$ cat src/rtl/adc_stream_framer.sv
// adc_stream_framer: reduces an ADC sample stream by decimation or
// power-of-two averaging, buffers the reduced samples in a small FIFO and
// sends them as framed, checksummed byte packets over a valid/ready byte port.
module adc_stream_framer #(
   parameter int SAMPLE_W      = 12,
   parameter int DECIM         = 2000,
   parameter int AVG_LOG2      = 2,
   parameter int FRAME_SAMPLES = 16,
   parameter int FIFO_ABITS    = 4
) (
   input  logic                  clk,
   input  logic                  rst,
   input  logic [SAMPLE_W-1:0]   sample_i,
   input  logic                  sample_valid_i,
   input  logic                  mode_i,
   input  logic                  clear_ovf_i,
   output logic [7:0]            byte_o,
   output logic                  byte_valid_o,
   input  logic                  byte_ready_i,
   output logic                  overflow_o,
   output logic [FIFO_ABITS:0]   fifo_level_o
);

   localparam int GRP_MAX = (DECIM > (1 << AVG_LOG2)) ? DECIM : (1 << AVG_LOG2);
   localparam int CNT_W   = $clog2(GRP_MAX) + 1;
   localparam int ACC_W   = SAMPLE_W + AVG_LOG2;
   localparam int DEPTH   = 1 << FIFO_ABITS;
   localparam logic [CNT_W-1:0]    DEC_LAST   = CNT_W'(DECIM - 1);
   localparam logic [CNT_W-1:0]    AVG_LAST   = CNT_W'((1 << AVG_LOG2) - 1);
   localparam logic [CNT_W-1:0]    CNT_ONE    = CNT_W'(1);
   localparam logic [FIFO_ABITS:0] PTR_ONE    = (FIFO_ABITS + 1)'(1);
   localparam logic [FIFO_ABITS:0] FULL_LVL   = (FIFO_ABITS + 1)'(DEPTH);
   localparam logic [7:0]          FRAME_LAST = 8'(FRAME_SAMPLES - 1);

   typedef enum logic [2:0] {IDLE, SYNC0, SYNC1, SEQ, MSB, LSB, CSUM} state_t;

   // Group average: drop the low AVG_LOG2 bits (truncation, no rounding).
   function automatic logic [SAMPLE_W-1:0] avg_trunc(input logic [ACC_W-1:0] a);
      logic [ACC_W-1:0] s;
      s = a >> AVG_LOG2;
      return s[SAMPLE_W-1:0];
   endfunction

   // Samples travel on the wire zero-extended to 16 bits.
   function automatic logic [15:0] zext16(input logic [SAMPLE_W-1:0] d);
      logic [15:0] z;
      z = '0;
      z[SAMPLE_W-1:0] = d;
      return z;
   endfunction

   // ---- stage p0: group counting and reduction ----
   logic [CNT_W-1:0]    grp_cnt;
   logic                mode_q;
   logic [ACC_W-1:0]    acc_p0;
   logic                grp_first, grp_last, mode_eff;
   logic [ACC_W-1:0]    acc_sum;
   logic                vld_p0;
   logic [SAMPLE_W-1:0] data_p0;

   // A new group takes mode_i directly; later samples use the latched mode.
   always_comb begin
      grp_first = (grp_cnt == '0);
      mode_eff  = grp_first ? mode_i : mode_q;
      grp_last  = mode_eff ? (grp_cnt == AVG_LAST) : (grp_cnt == DEC_LAST);
      acc_sum   = (grp_first ? '0 : acc_p0) + ACC_W'(sample_i);
      vld_p0    = sample_valid_i && (mode_eff ? grp_last : grp_first);
      data_p0   = mode_eff ? avg_trunc(acc_sum) : sample_i;
   end

   // Advance the group position, latch the mode and accumulate on each strobe.
   always_ff @(posedge clk or posedge rst) begin
      if (rst) begin
         grp_cnt <= '0;
         mode_q  <= 1'b0;
         acc_p0  <= '0;
      end else if (sample_valid_i) begin
         if (grp_first) mode_q <= mode_i;
         grp_cnt <= grp_last ? '0 : grp_cnt + CNT_ONE;
         acc_p0  <= acc_sum;
      end
   end

   // ---- stage p1: sample FIFO (first-word fall-through) ----
   logic [SAMPLE_W-1:0]   mem [DEPTH];
   logic [FIFO_ABITS:0]   wr_ptr, rd_ptr;
   logic [FIFO_ABITS-1:0] rd_idx, rd_nxt_idx;
   logic                  fifo_empty, fifo_full, pop, push_ok, drop;
   logic [15:0]           head16, nxt16;
   state_t                state;

   assign fifo_level_o = wr_ptr - rd_ptr;
   assign fifo_empty   = (fifo_level_o == '0);
   assign fifo_full    = (fifo_level_o == FULL_LVL);
   assign rd_idx       = rd_ptr[FIFO_ABITS-1:0];
   assign rd_nxt_idx   = rd_idx + FIFO_ABITS'(1);
   assign head16       = zext16(mem[rd_idx]);
   assign nxt16        = zext16(mem[rd_nxt_idx]);
   assign pop          = (state == LSB) && byte_valid_o && byte_ready_i;
   // A pop in the same cycle frees the slot, so a push into a full FIFO still lands.
   assign push_ok      = vld_p0 && (!fifo_full || pop);
   assign drop         = vld_p0 && fifo_full && !pop;

   // Sample storage; contents need no reset because the pointers qualify them.
   always_ff @(posedge clk) begin
      if (push_ok) mem[wr_ptr[FIFO_ABITS-1:0]] <= data_p0;
   end

   // FIFO pointers and the sticky overflow flag (a drop beats a clear).
   always_ff @(posedge clk or posedge rst) begin
      if (rst) begin
         wr_ptr     <= '0;
         rd_ptr     <= '0;
         overflow_o <= 1'b0;
      end else begin
         if (push_ok) wr_ptr <= wr_ptr + PTR_ONE;
         if (pop)     rd_ptr <= rd_ptr + PTR_ONE;
         if (drop)             overflow_o <= 1'b1;
         else if (clear_ovf_i) overflow_o <= 1'b0;
      end
   end

   // ---- stage p2: framer ----
   logic [7:0] seq, sent_cnt, csum;
   logic       xfer;

   assign xfer = byte_valid_o && byte_ready_i;

   // Framer FSM: the registered byte is always the one the current state sends.
   always_ff @(posedge clk or posedge rst) begin
      if (rst) begin
         state        <= IDLE;
         byte_o       <= 8'h00;
         byte_valid_o <= 1'b0;
         seq          <= 8'h00;
         sent_cnt     <= 8'h00;
         csum         <= 8'h00;
      end else begin
         case (state)
            IDLE: if (!fifo_empty) begin
               state        <= SYNC0;
               byte_o       <= 8'hA5;
               byte_valid_o <= 1'b1;
            end
            SYNC0: if (xfer) begin
               state  <= SYNC1;
               byte_o <= 8'h5A;
            end
            SYNC1: if (xfer) begin
               state  <= SEQ;
               byte_o <= seq;
               csum   <= seq;
            end
            SEQ: if (xfer) begin
               state        <= MSB;
               sent_cnt     <= 8'h00;
               byte_o       <= head16[15:8];
               byte_valid_o <= !fifo_empty;
            end
            MSB: begin
               if (!byte_valid_o) begin
                  if (!fifo_empty) begin
                     byte_o       <= head16[15:8];
                     byte_valid_o <= 1'b1;
                  end
               end else if (xfer) begin
                  state  <= LSB;
                  byte_o <= head16[7:0];
                  csum   <= csum ^ byte_o;
               end
            end
            LSB: if (xfer) begin
               csum <= csum ^ byte_o;
               if (sent_cnt == FRAME_LAST) begin
                  state  <= CSUM;
                  byte_o <= csum ^ byte_o;
               end else begin
                  // Look past the entry being popped so the next MSB goes out without a bubble.
                  state        <= MSB;
                  sent_cnt     <= sent_cnt + 8'd1;
                  byte_o       <= nxt16[15:8];
                  byte_valid_o <= (fifo_level_o > PTR_ONE);
               end
            end
            CSUM: if (xfer) begin
               state        <= IDLE;
               seq          <= seq + 8'd1;
               byte_valid_o <= 1'b0;
            end
            default: begin
               state        <= IDLE;
               byte_valid_o <= 1'b0;
            end
         endcase
      end
   end

endmodule

$ cat config.mk
export PLATFORM = ihp-sg13g2
export DESIGN_NAME = adc_stream_framer
export DESIGN_NICKNAME = d
export VERILOG_FILES = /design/src/rtl/adc_stream_framer.sv
export SDC_FILE = /design/constraint.sdc
export NUM_CORES = 1
export LEC_CHECK = 0
export BUFFER_PORTS_ARGS = -buffer_cell sg13g2_buf_2
export CELL_PAD_IN_SITES_DETAIL_PLACEMENT = 1
export CELL_PAD_IN_SITES_GLOBAL_PLACEMENT = 1
export CORE_ASPECT_RATIO = 1.25
export CORE_MARGIN = 20
export CORE_UTILIZATION = 46
export DETAILED_ROUTE_END_ITERATION = 7
export PLACE_DENSITY = 0.85
export SYNTH_ARGS = -nofsm -noshare
export SYNTH_HDL_FRONTEND = slang
export SYNTH_SLANG_ARGS = --single-unit
$ cat constraint.sdc
create_clock -name clk -period 2 [get_ports clk]
set_input_delay 0.1 -clock clk [delete_from_list [all_inputs] [get_ports clk]]
set_output_delay 0.1 -clock clk [all_outputs]
set_load 0.005 [all_outputs]
==> summary.md, run 1 <==
| Metric | Value |
|---|---|
| Crit path top cell by count | buf_2 |
| Netlist area before placement | 28700 um2 |
| All-Layer GR Usage | 10.1% |
| Crit path required time | 2.18 ns |
| First-pass GRT wire length | 100000 um |
| Initial core utilization | 46.6% |
| CP endpoint kind | flop |
| Worst slack at placement | -0.134 ns |
| GR Overflow Total | 0 |
| PD cells | 565 nW/um2 |
| Status | complete, but fails checks |
| Longest Clk Path Bufs | 3 |
| Via total after detailed routing | 14057 |
| Finished Core Util | 54.6% |
| # clock sinks | 266 |
| RSZ-0062 raised after global routing | yes |
| 1st-iter DRT viols | 1132 |
| Setup TNS | -0.123 ns |
| DR pass1 iterations | 5 |
| Placer Congestion | 0.489 |
| Total core area | 61500 um2 |
| WL Metal2 | 38900 um |
| Number of global-route vias before repair | 13768 |
| Final hold violation count | 0 |
| Die Ht | 319 um |
| Startpoint types | flop |
| Layout Cell Area excl Fill | 33500 um2 |
| Clock Latency Late Sink | 0.32 ns |
| Num rows | 73 |
| Setup ws final | -0.0464 ns |
| Reg clk slew, reported paths | 0.03 ns |
| Tap cells | 0 |
| Initial antenna violation count | 0 |
| Num CTS Buffers | 43 |
| CP Data Arrival Time | 2.23 ns |
| Area of the multi-input gates | 13100 um2 |
| Flops & latches, synth | 266 |
| Post-route antenna net violation count | 0 |
| Failing checks | setup timing |
| Fill cells | 4019 |
| Peak Freq | 489 MHz |
| Cells after Synth | 1703 |
| Most frequent cells in the layout | dfrbpq_1 (255), o21ai_1 (203), tiehi (192), nand2_1 (190), buf_1 (184) |
| Commonest non-fill, non-tap cell in the layout | dfrbpq_1 |
| Yosys synthesis warning count | 1 |
| Slew @ Worst Pin | 0.388 ns |
| Wire per inst | 33.3 um |
| Syn Area/Cell | 16.8 um2 |
| Setup violators final | 11 |
| Vias per inst | 6.81 |
| Pins over their slew limit | 0 |
| Post-DP HPWL | 47700 um |
| Slowest stage delay, CP | 0.18 ns |
| Critical-path cell list | nor3_2, buf_2, nand4_1, buf_2, buf_8, a21oi_2, nor2_2, o21ai_1, nand3_1, a21oi_2, a221oi_1, buf_8, buf_2, a21oi_1 |
| Final period util | 102% |
| Sequential cell area | 13100 um2 |
| Final WL | 68700 um |
| Setup CP Type | reg -> reg |
| Max-cap violations | 0 |
| Area growth syn-to-layout | 17.0% |
| Skew final | 0.0108 ns |
| Worst Path Max Fanout | 6 |
| Port bufs | 32 |
| Placed Area | 30200 um2 |
| Final nets | 2078 |
| DR DRC count | 0 |
| Slew margin rel. | 84.5% |
| Ant diodes | 0 |
| Boundary pin count | 33 |
| Sequential share of the synthesized area | 45.5% |
| # H-tree levels | 3 |
| Ratio of cells with drive above 1 in the final layout | 14.2% |
| CTS root buf | buf_8 |
| Max-fanout violation count | 0 |
| Metal4 WL post-DR | 3850 um |
| Yosys cell types | 37 |
| Max VDD drop | 18.5 mV |
| Die ar. | 84000 um2 |
| Largest net degree at the start of global routing | 9 |
| CTS tree | built |
| Leakage | 1.74 uW |
| Critical path's slowest cell | dfrbpq_2 |
| Fin crit period | 2.05 ns |
| Type of the tightest min-delay check | in -> reg |
| DIE WIDTH | 263 um |
| DR WL Metal3 | 25900 um |
routing by layer:
metal	global-route usage [%]	part of all wire [%]	vias up
Metal1	-	-	6675
Metal2	27.8	57	6831
Metal3	13.6	38	535
Metal4	0.461	5.6	16
Metal5	0	0.10	-
registers in the layout, indices dropped and copies added (netlist names):
name,cells
acc_p0,14
seq,8
overflow_o,1
byte_o,8
grp_cnt,12
wr_ptr,5
byte_valid_o,1
state,3
rd_ptr,5
csum,8
mem,192
mode_q,1
sent_cnt,8
cell families (layout without fill, tap and decap cells):
family	Yosys count	after routing	share of synthesized area [%]
flip-flops	266	266	45.5
AND/OR/NAND/NOR	574	574	16.6
buffers and inverters	290	461	9.82
multiplexers	98	98	10.7
other	1	192	0.0253
AO/OA/AOI/OAI	414	414	14.3
XOR/XNOR	60	60	3.04
final timing paths:
check | start | depth (start not counted) | endpoint | slack (ns)
min in group asynchronous | rst | 2 | acc_p0[10] | 0.26
max in group asynchronous | rst | 4 | sent_cnt[4] | 1.24
min | mode_i | 3 | mode_q | 0.05
min reg2reg | mem[10][0] | 2 | mem[10][0] | 0.29
max | grp_cnt[5] | 14 | mem[1][11] | -0.05
max reg2reg | grp_cnt[5] | 14 | mem[1][11] | -0.05
stage by stage:
stage               power (uW)  instances  hold WS, ns
finish                   18900       2065       0.0474
global route             19600       2065       0.0232
CTS                      18300       2024       0.0184
detailed placement       13200       1953        0.260
global placement         13000       1953        0.248
floorplan                12000       1894        0.174
final cells by class:
| type | count | share of cell area [%] |
|---|---|---|
| tie cells | 192 | 4.15 |
| flip-flops and latches | 266 | 38.9 |
| repair buffers | 344 | 10.7 |
| clock buffers | 50 | 6.18 |
| multi-input cells | 1146 | 38.9 |
| inverters | 67 | 1.09 |
critical path, delay by kind of cell, from the launching register on:
family | cells | cell delay (ns)
flops | 1 | 0.18
simple gates | 4 | 0.55
buf+inv | 5 | 0.59
compound gates | 5 | 0.60
power breakdown:
| group | total, uW | switching (uW) | internal [uW] |
|---|---|---|---|
| Combinational | 5080 | 2780 | 2300 |
| Sequential | 8860 | 493 | 8370 |
| Clock | 5000 | 1700 | 3300 |
timing repair:
| item | 4_1_cts | 5_1_grt |
|---|---|---|
| hold endpoints to repair | 1 | 0 |
| setup endpoints to repair | 179 | 198 |
| pin swaps | 14 | 41 |
| gates resized for setup | 22 | 126 |
| hold buffers | 1 | 0 |
| setup buffers | 26 | 47 |
synth_stat cells:
| cell | instances | area (um2) |
|---|---|---|
| dfrbpq_1 | 266 | 13000 |
| o21ai_1 | 203 | 1840 |
| nand2_1 | 192 | 1390 |
| nor2_1 | 169 | 1230 |
| a21oi_1 | 112 | 1020 |
| buf_2 | 100 | 907 |
| buf_1 | 71 | 515 |
| inv_1 | 67 | 365 |
| mux4_1 | 65 | 2480 |
| nand3_1 | 49 | 445 |
| a22oi_1 | 44 | 477 |
| xnor2_1 | 39 | 566 |
| buf_4 | 34 | 494 |
| mux2_1 | 33 | 599 |
| nand4_1 | 31 | 337 |
| a221oi_1 | 23 | 334 |
| nor3_1 | 22 | 200 |
| xor2_1 | 21 | 305 |
| and2_1 | 20 | 181 |
| nand2b_1 | 19 | 172 |
| a21o_1 | 17 | 216 |
| nor2b_1 | 16 | 145 |
| or2_1 | 16 | 145 |
| a21oi_2 | 15 | 218 |
| buf_8 | 13 | 307 |
| and3_1 | 7 | 88.9 |
| and4_1 | 7 | 102 |
| nor4_1 | 7 | 76.2 |
| or3_1 | 7 | 88.9 |
| buf_16 | 5 | 227 |
| nand3b_1 | 5 | 63.5 |
| nand2_2 | 2 | 21.8 |
| nor3_2 | 2 | 32.7 |
| nor2_2 | 1 | 10.9 |
| nor4_2 | 1 | 21.8 |
| or4_1 | 1 | 14.5 |
| tiehi | 1 | 7.26 |
Power figures use the tool's default switching activity.
==> run 2, diff against run 1 <==
SETUP_SLACK_MARGIN = 0.3   (was default)
==> run 2 against run 1 <==
  * The flow still finishes with violations (setup timing)
  * Non-clock buffer count rose by 120
  * Power rose by 9.6%
  * Maximum frequency fell by 6.9%
  * Sequential share of layout area fell by 3.1 points
  * Via count rose by 14%
  * First-iteration DRC count rose by 33%
  * Count of clock-buffer cells in the layout did not move
  * Flip-flop and latch count did not move
  * Routed wire length rose by 29%
  * Final cell count rose by 5.8%
==> summary.md, run 2 (synthesis gave the netlist of run 1 again) <==
| Metric | Value |
|---|---|
| Setup CP Type | reg -> reg |
| Setup violators final | 198 |
| Ratio of cells with drive above 1 in the final layout | 24.3% |
| Worst Setup EP | mem[9][0] |
| CP Data Arrival Time | 2.36 ns |
| CTS tree | built |
| Slew margin rel. | 83.3% |
| Post-DP HPWL | 47200 um |
| Max VDD drop | 8.10 mV |
| Die ar. | 84000 um2 |
| Initial antenna violation count | 0 |
| Metal4 WL post-DR | 11300 um |
| Wire per inst | 40.7 um |
| RSZ-0062 raised after global routing | yes |
| Skew final | 0.0195 ns |
| Status | complete, but fails checks |
| Port bufs | 32 |
| Vias per inst | 7.36 |
| Ant diodes | 0 |
| GR Overflow Total | 0 |
| Initial core utilization | 46.6% |
| Pins over their slew limit | 0 |
| Crit path top cell by count | o21ai_1 |
| DP Cell Count | 1931 |
| Largest net degree at the start of global routing | 9 |
| Final WL | 88900 um |
| 1st-iter DRT viols | 1510 |
| Final nets | 2198 |
| Max-cap violations | 0 |
| Worst Path Max Fanout | 6 |
| Largest register FFs | 192 |
| Setup ws final | -0.198 ns |
| Most frequent cells in the layout | dfrbpq_1 (253), buf_1 (227), o21ai_1 (203), tiehi (192), nand2_1 (157) |
| WL Metal2 | 47000 um |
| Placer Congestion | 0.487 |
| Longest Clk Path Bufs | 3 |
| Final non-filler cell total | 2185 |
| Slowest stage delay, CP | 0.31 ns |
| PD cells | 569 nW/um2 |
| Fin crit period | 2.20 ns |
| Num rows | 73 |
| Type of the tightest min-delay check | in -> reg |
| Leakage | 1.60 uW |
| Worst Setup SP | grp_cnt[8] |
| Number of global-route vias before repair | 14763 |
| Slew @ Worst Pin | 0.419 ns |
| CP endpoint kind | flop |
| Startpoint types | flop |
| Num CTS Buffers | 43 |
| All-Layer GR Usage | 11.9% |
| R2r setup slk | -0.20 ns |
| Failing checks | setup timing |
| Boundary pin count | 33 |
| Reg2reg start | grp_cnt[8] |
| DR DRC count | 0 |
| Worst r2r path cells | 10 |
| Peak Freq | 455 MHz |
| DIE WIDTH | 263 um |
| Total core area | 61500 um2 |
| Max-fanout violation count | 0 |
| DR pass1 iterations | 5 |
| Tap cells | 0 |
| First-pass GRT wire length | 116000 um |
| # H-tree levels | 3 |
| DR WL Metal3 | 30600 um |
| CTS root buf | buf_8 |
| Area growth syn-to-layout | 27.2% |
| Reg clk slew, reported paths | 0.03 ns |
| Commonest non-fill, non-tap cell in the layout | dfrbpq_1 |
| Via total after detailed routing | 16077 |
| Top Metal Used | Metal5 |
| Crit path required time | 2.16 ns |
| Final period util | 110% |
| Post-route antenna net violation count | 0 |
| Final hold violation count | 0 |
| Hold Slack | 0.0244 ns |
| Die Ht | 319 um |
| Critical path's slowest cell | and4_2 |
| # clock sinks | 266 |
| Clock Latency Late Sink | 0.33 ns |
| Critical-path cell list | nor4_2, and4_2, nand2_2, o21ai_1, buf_8, nand4_1, buf_2, nand2b_2, buf_4, o21ai_1 |
| R2r endpoint | mem[9][0] |
-- run 2: power by group --
group	internal [uW]	total (uW)	switching (uW)
clock	3300	5100	1800
combinational	3180	6680	3500
sequential	8370	8970	597
-- run 2: area by class of cell --
class	count	area [um2]
clock buffers	50	2070
fillers	3865	25000
multi-input cells	1146	13700
inverters	67	368
flip-flops and latches	266	13100
tie cells	192	1390
repair buffers	464	5870
-- run 2: worst min-delay path by stage --
stage / from / to / depth (start not counted)
floorplan: clear_ovf_i / overflow_o / 1
global placement: mem[10][4] / mem[10][4] / 2
detailed placement: clear_ovf_i / overflow_o / 2
CTS: sample_valid_i / acc_p0[9] / 2
global route: sample_valid_i / acc_p0[9] / 2
finish: sample_valid_i / acc_p0[9] / 2
-- run 2: timing repair --
item                                    in CTS  in global routing
resized for setup                          257                196
pin swaps                                   95                110
setup buffers                              121                 80
endpoints found under the setup margin     211                233
hold buffers                                 3                  0
endpoints found under the hold margin        3                  0
gates cloned                                 0                  0
-- run 2: stage by stage --
| stage | power [uW] | area, um2 | util (%) | worst slack [ns] | TNS (ns) |
|---|---|---|---|---|---|
| after floorplan | 12100 | 30200 | - | 0.0907 | 0 |
| after global placement | 12600 | 30000 | 48.9 | -0.0527 | -0.486 |
| after detailed placement | 12900 | 30000 | 48.9 | -0.134 | -8.88 |
| after CTS | 19000 | 34700 | 56.5 | 0.143 | 0 |
| after global routing | 21400 | 36500 | 59.3 | -0.294 | -34.73 |
| final | 20800 | 36500 | 59.3 | -0.198 | -18.68 |
-- run 2: routing by layer --
layer / up-vias / global-route usage [%]
Metal2: 7929 / 33.6
Metal4: 13 / 1.34
Metal5: - / 0
Metal1: 6910 / -
Metal3: 1225 / 14.8
-- run 2: worst max-delay path: cells and delay by family (launching register included) --
kind	cells	cell delay, ns
compound gates	2	0.44
buf+inv	3	0.45
flops	1	0.18
simple gates	5	0.96
==> run 3, diff against run 2 <==
CORE_UTILIZATION = 55   (was 46)
PLACE_DENSITY = 0.94   (was 0.85)
clock period = 2.6 ns   (was 2 ns; I/O delays follow)
==> run 3 against run 2 <==
  * The flow now finishes without violations
  * Count of clock-buffer cells in the layout unchanged
  * Clock power shrank 22%
  * First-iteration DRC count up 17%
  * Largest cell class is now sequential cells
  * Final cell count shrank 9.8%
  * Register-to-register slack gained 0.43 ns
  * Combinational power is 49% lower
  * Power is 31% lower
  * Sequential share of layout area grew 4.9 points
  * Flip-flop and latch count unchanged
  * Hold slack better by 0.034 ns
==> summary.md, run 3 (synthesis gave the netlist of run 1 again) <==
| Metric | Value |
|---|---|
| Ratio of cells with drive above 1 in the final layout | 10.3% |
| Wire per inst | 41.9 um |
| Fin crit period | 2.37 ns |
| DR DRC count | 0 |
| 1st-iter DRT viols | 1761 |
| First-pass GRT wire length | 112000 um |
| Worst Path Max Fanout | 8 |
| Placed Area | 29200 um2 |
| Port bufs | 32 |
| DR WL Metal3 | 29500 um |
| Pins over their slew limit | 0 |
| Final WL | 82600 um |
| Setup violators final | 0 |
| # H-tree levels | 3 |
| CTS tree | built |
| Skew final | 0.0155 ns |
| Crit path required time | 2.73 ns |
| Setup CP Type | reg -> reg |
| Area growth syn-to-layout | 11.7% |
| Final nets | 1983 |
| Initial antenna violation count | 0 |
| WL Metal2 | 41300 um |
| Clock Latency Late Sink | 0.31 ns |
| DIE WIDTH | 244 um |
| Final non-filler cell total | 1970 |
| Final hold violation count | 0 |
| Commonest non-fill, non-tap cell in the layout | dfrbpq_1 |
| CTS root buf | buf_8 |
| RSZ-0062 raised after global routing | no |
| Longest Clk Path Bufs | 3 |
| Ant diodes | 0 |
| Max-fanout violation count | 0 |
| Post-route antenna net violation count | 0 |
| Post-DP HPWL | 48100 um |
| Most frequent cells in the layout | dfrbpq_1 (263), o21ai_1 (203), tiehi (192), nand2_1 (191), nor2_1 (156) |
| Die ar. | 72100 um2 |
| Peak Freq | 422 MHz |
| Metal4 WL post-DR | 11300 um |
| Via total after detailed routing | 15357 |
| Startpoint types | flop |
| Num rows | 66 |
| Reg clk slew, reported paths | 0.03 ns |
| CP Data Arrival Time | 2.50 ns |
| Finished Core Util | 62.9% |
| Total core area | 50900 um2 |
| DR pass1 iterations | 5 |
| Slew @ Worst Pin | 0.674 ns |
| Num CTS Buffers | 43 |
| All-Layer GR Usage | 13.4% |
| Die Ht | 295 um |
| GR Overflow Total | 0 |
| CP endpoint kind | flop |
| Type of the tightest min-delay check | in -> reg |
| Number of global-route vias before repair | 14010 |
| Status | finished clean |
| Max VDD drop | 10.3 mV |
| DP Cell Count | 1869 |
| Post-layout power | 14300 uW |
| Slew margin rel. | 73.1% |
| Leakage | 1.14 uW |
| Setup TNS | 0 ns |
| Tap cells | 0 |
| Final period util | 91.2% |
| Largest net degree at the start of global routing | 9 |
| Max-cap violations | 0 |
| Layout Cell Area excl Fill | 32000 um2 |
| Boundary pin count | 33 |
| Initial core utilization | 56.3% |
| Placer Congestion | 0.478 |
| # clock sinks | 266 |
| Largest register FFs | 192 |
| PD cells | 445 nW/um2 |
| Vias per inst | 7.80 |
==> run 3: worst paths after layout <==
check                                start          to  slack, ns  depth (start not counted)
worst max-delay path             wr_ptr[3]   mem[0][8]       0.23                         13
worst min-delay path                mode_i      mode_q       0.06                          3
worst max register to register   wr_ptr[3]   mem[0][8]       0.23                         13
worst min register to register  mem[13][3]  mem[13][3]       0.29                          2
max in group asynchronous              rst   acc_p0[8]       1.56                          5
min in group asynchronous              rst   acc_p0[9]       0.36                          2
==> run 3: layout make-up <==
cell class,count,area [um2]
clock buffers,50,2070
fillers,3215,18900
inverters,67,367
multi-input cells,1146,12900
flip-flops and latches,266,13000
tie cells,192,1390
repair buffers,249,2220
==> run 3: critical path: stages (launching register included) <==
cell and delay, ns:
dfrbpq_2 0.25, xnor2_1 0.25, and4_1 0.22, o21ai_1 0.12
a221oi_1 0.25, nand4_1 0.14, buf_4 0.13, buf_1 0.13
buf_2 0.15, nand4_1 0.07, buf_4 0.13, buf_1 0.13
nand2_1 0.09, o21ai_1 0.12
==> run 3: layer usage <==
layer | vias up | track usage [%] | share of wire (%)
Metal1 | 6472 | - | -
Metal5 | - | 0.107 | 0.60
Metal3 | 1237 | 16.9 | 36
Metal4 | 43 | 1.82 | 14
Metal2 | 7605 | 36.8 | 50
==> run 3: per-stage QoR <==
step	hold WS (ns)	setup WS, ns
global route	0.0404	0.117
floorplan	0.204	0.690
global placement	0.270	0.281
finish	0.0579	0.229
CTS	0.0258	0.301
detailed placement	0.277	0.173
==> run 3: timing repair <==
item	4_1_cts	5_1_grt
setup buffers	15	35
pin swaps	7	20
hold buffers	1	0
hold endpoints to repair	1	0
endpoints found under the setup margin	186	196
gates resized for setup	4	56
==> run 3: power by group <==
part	total [uW]	switching [uW]	internal [uW]
clock	3970	1430	2540
sequential	6900	468	6430
combinational	3400	2160	1240
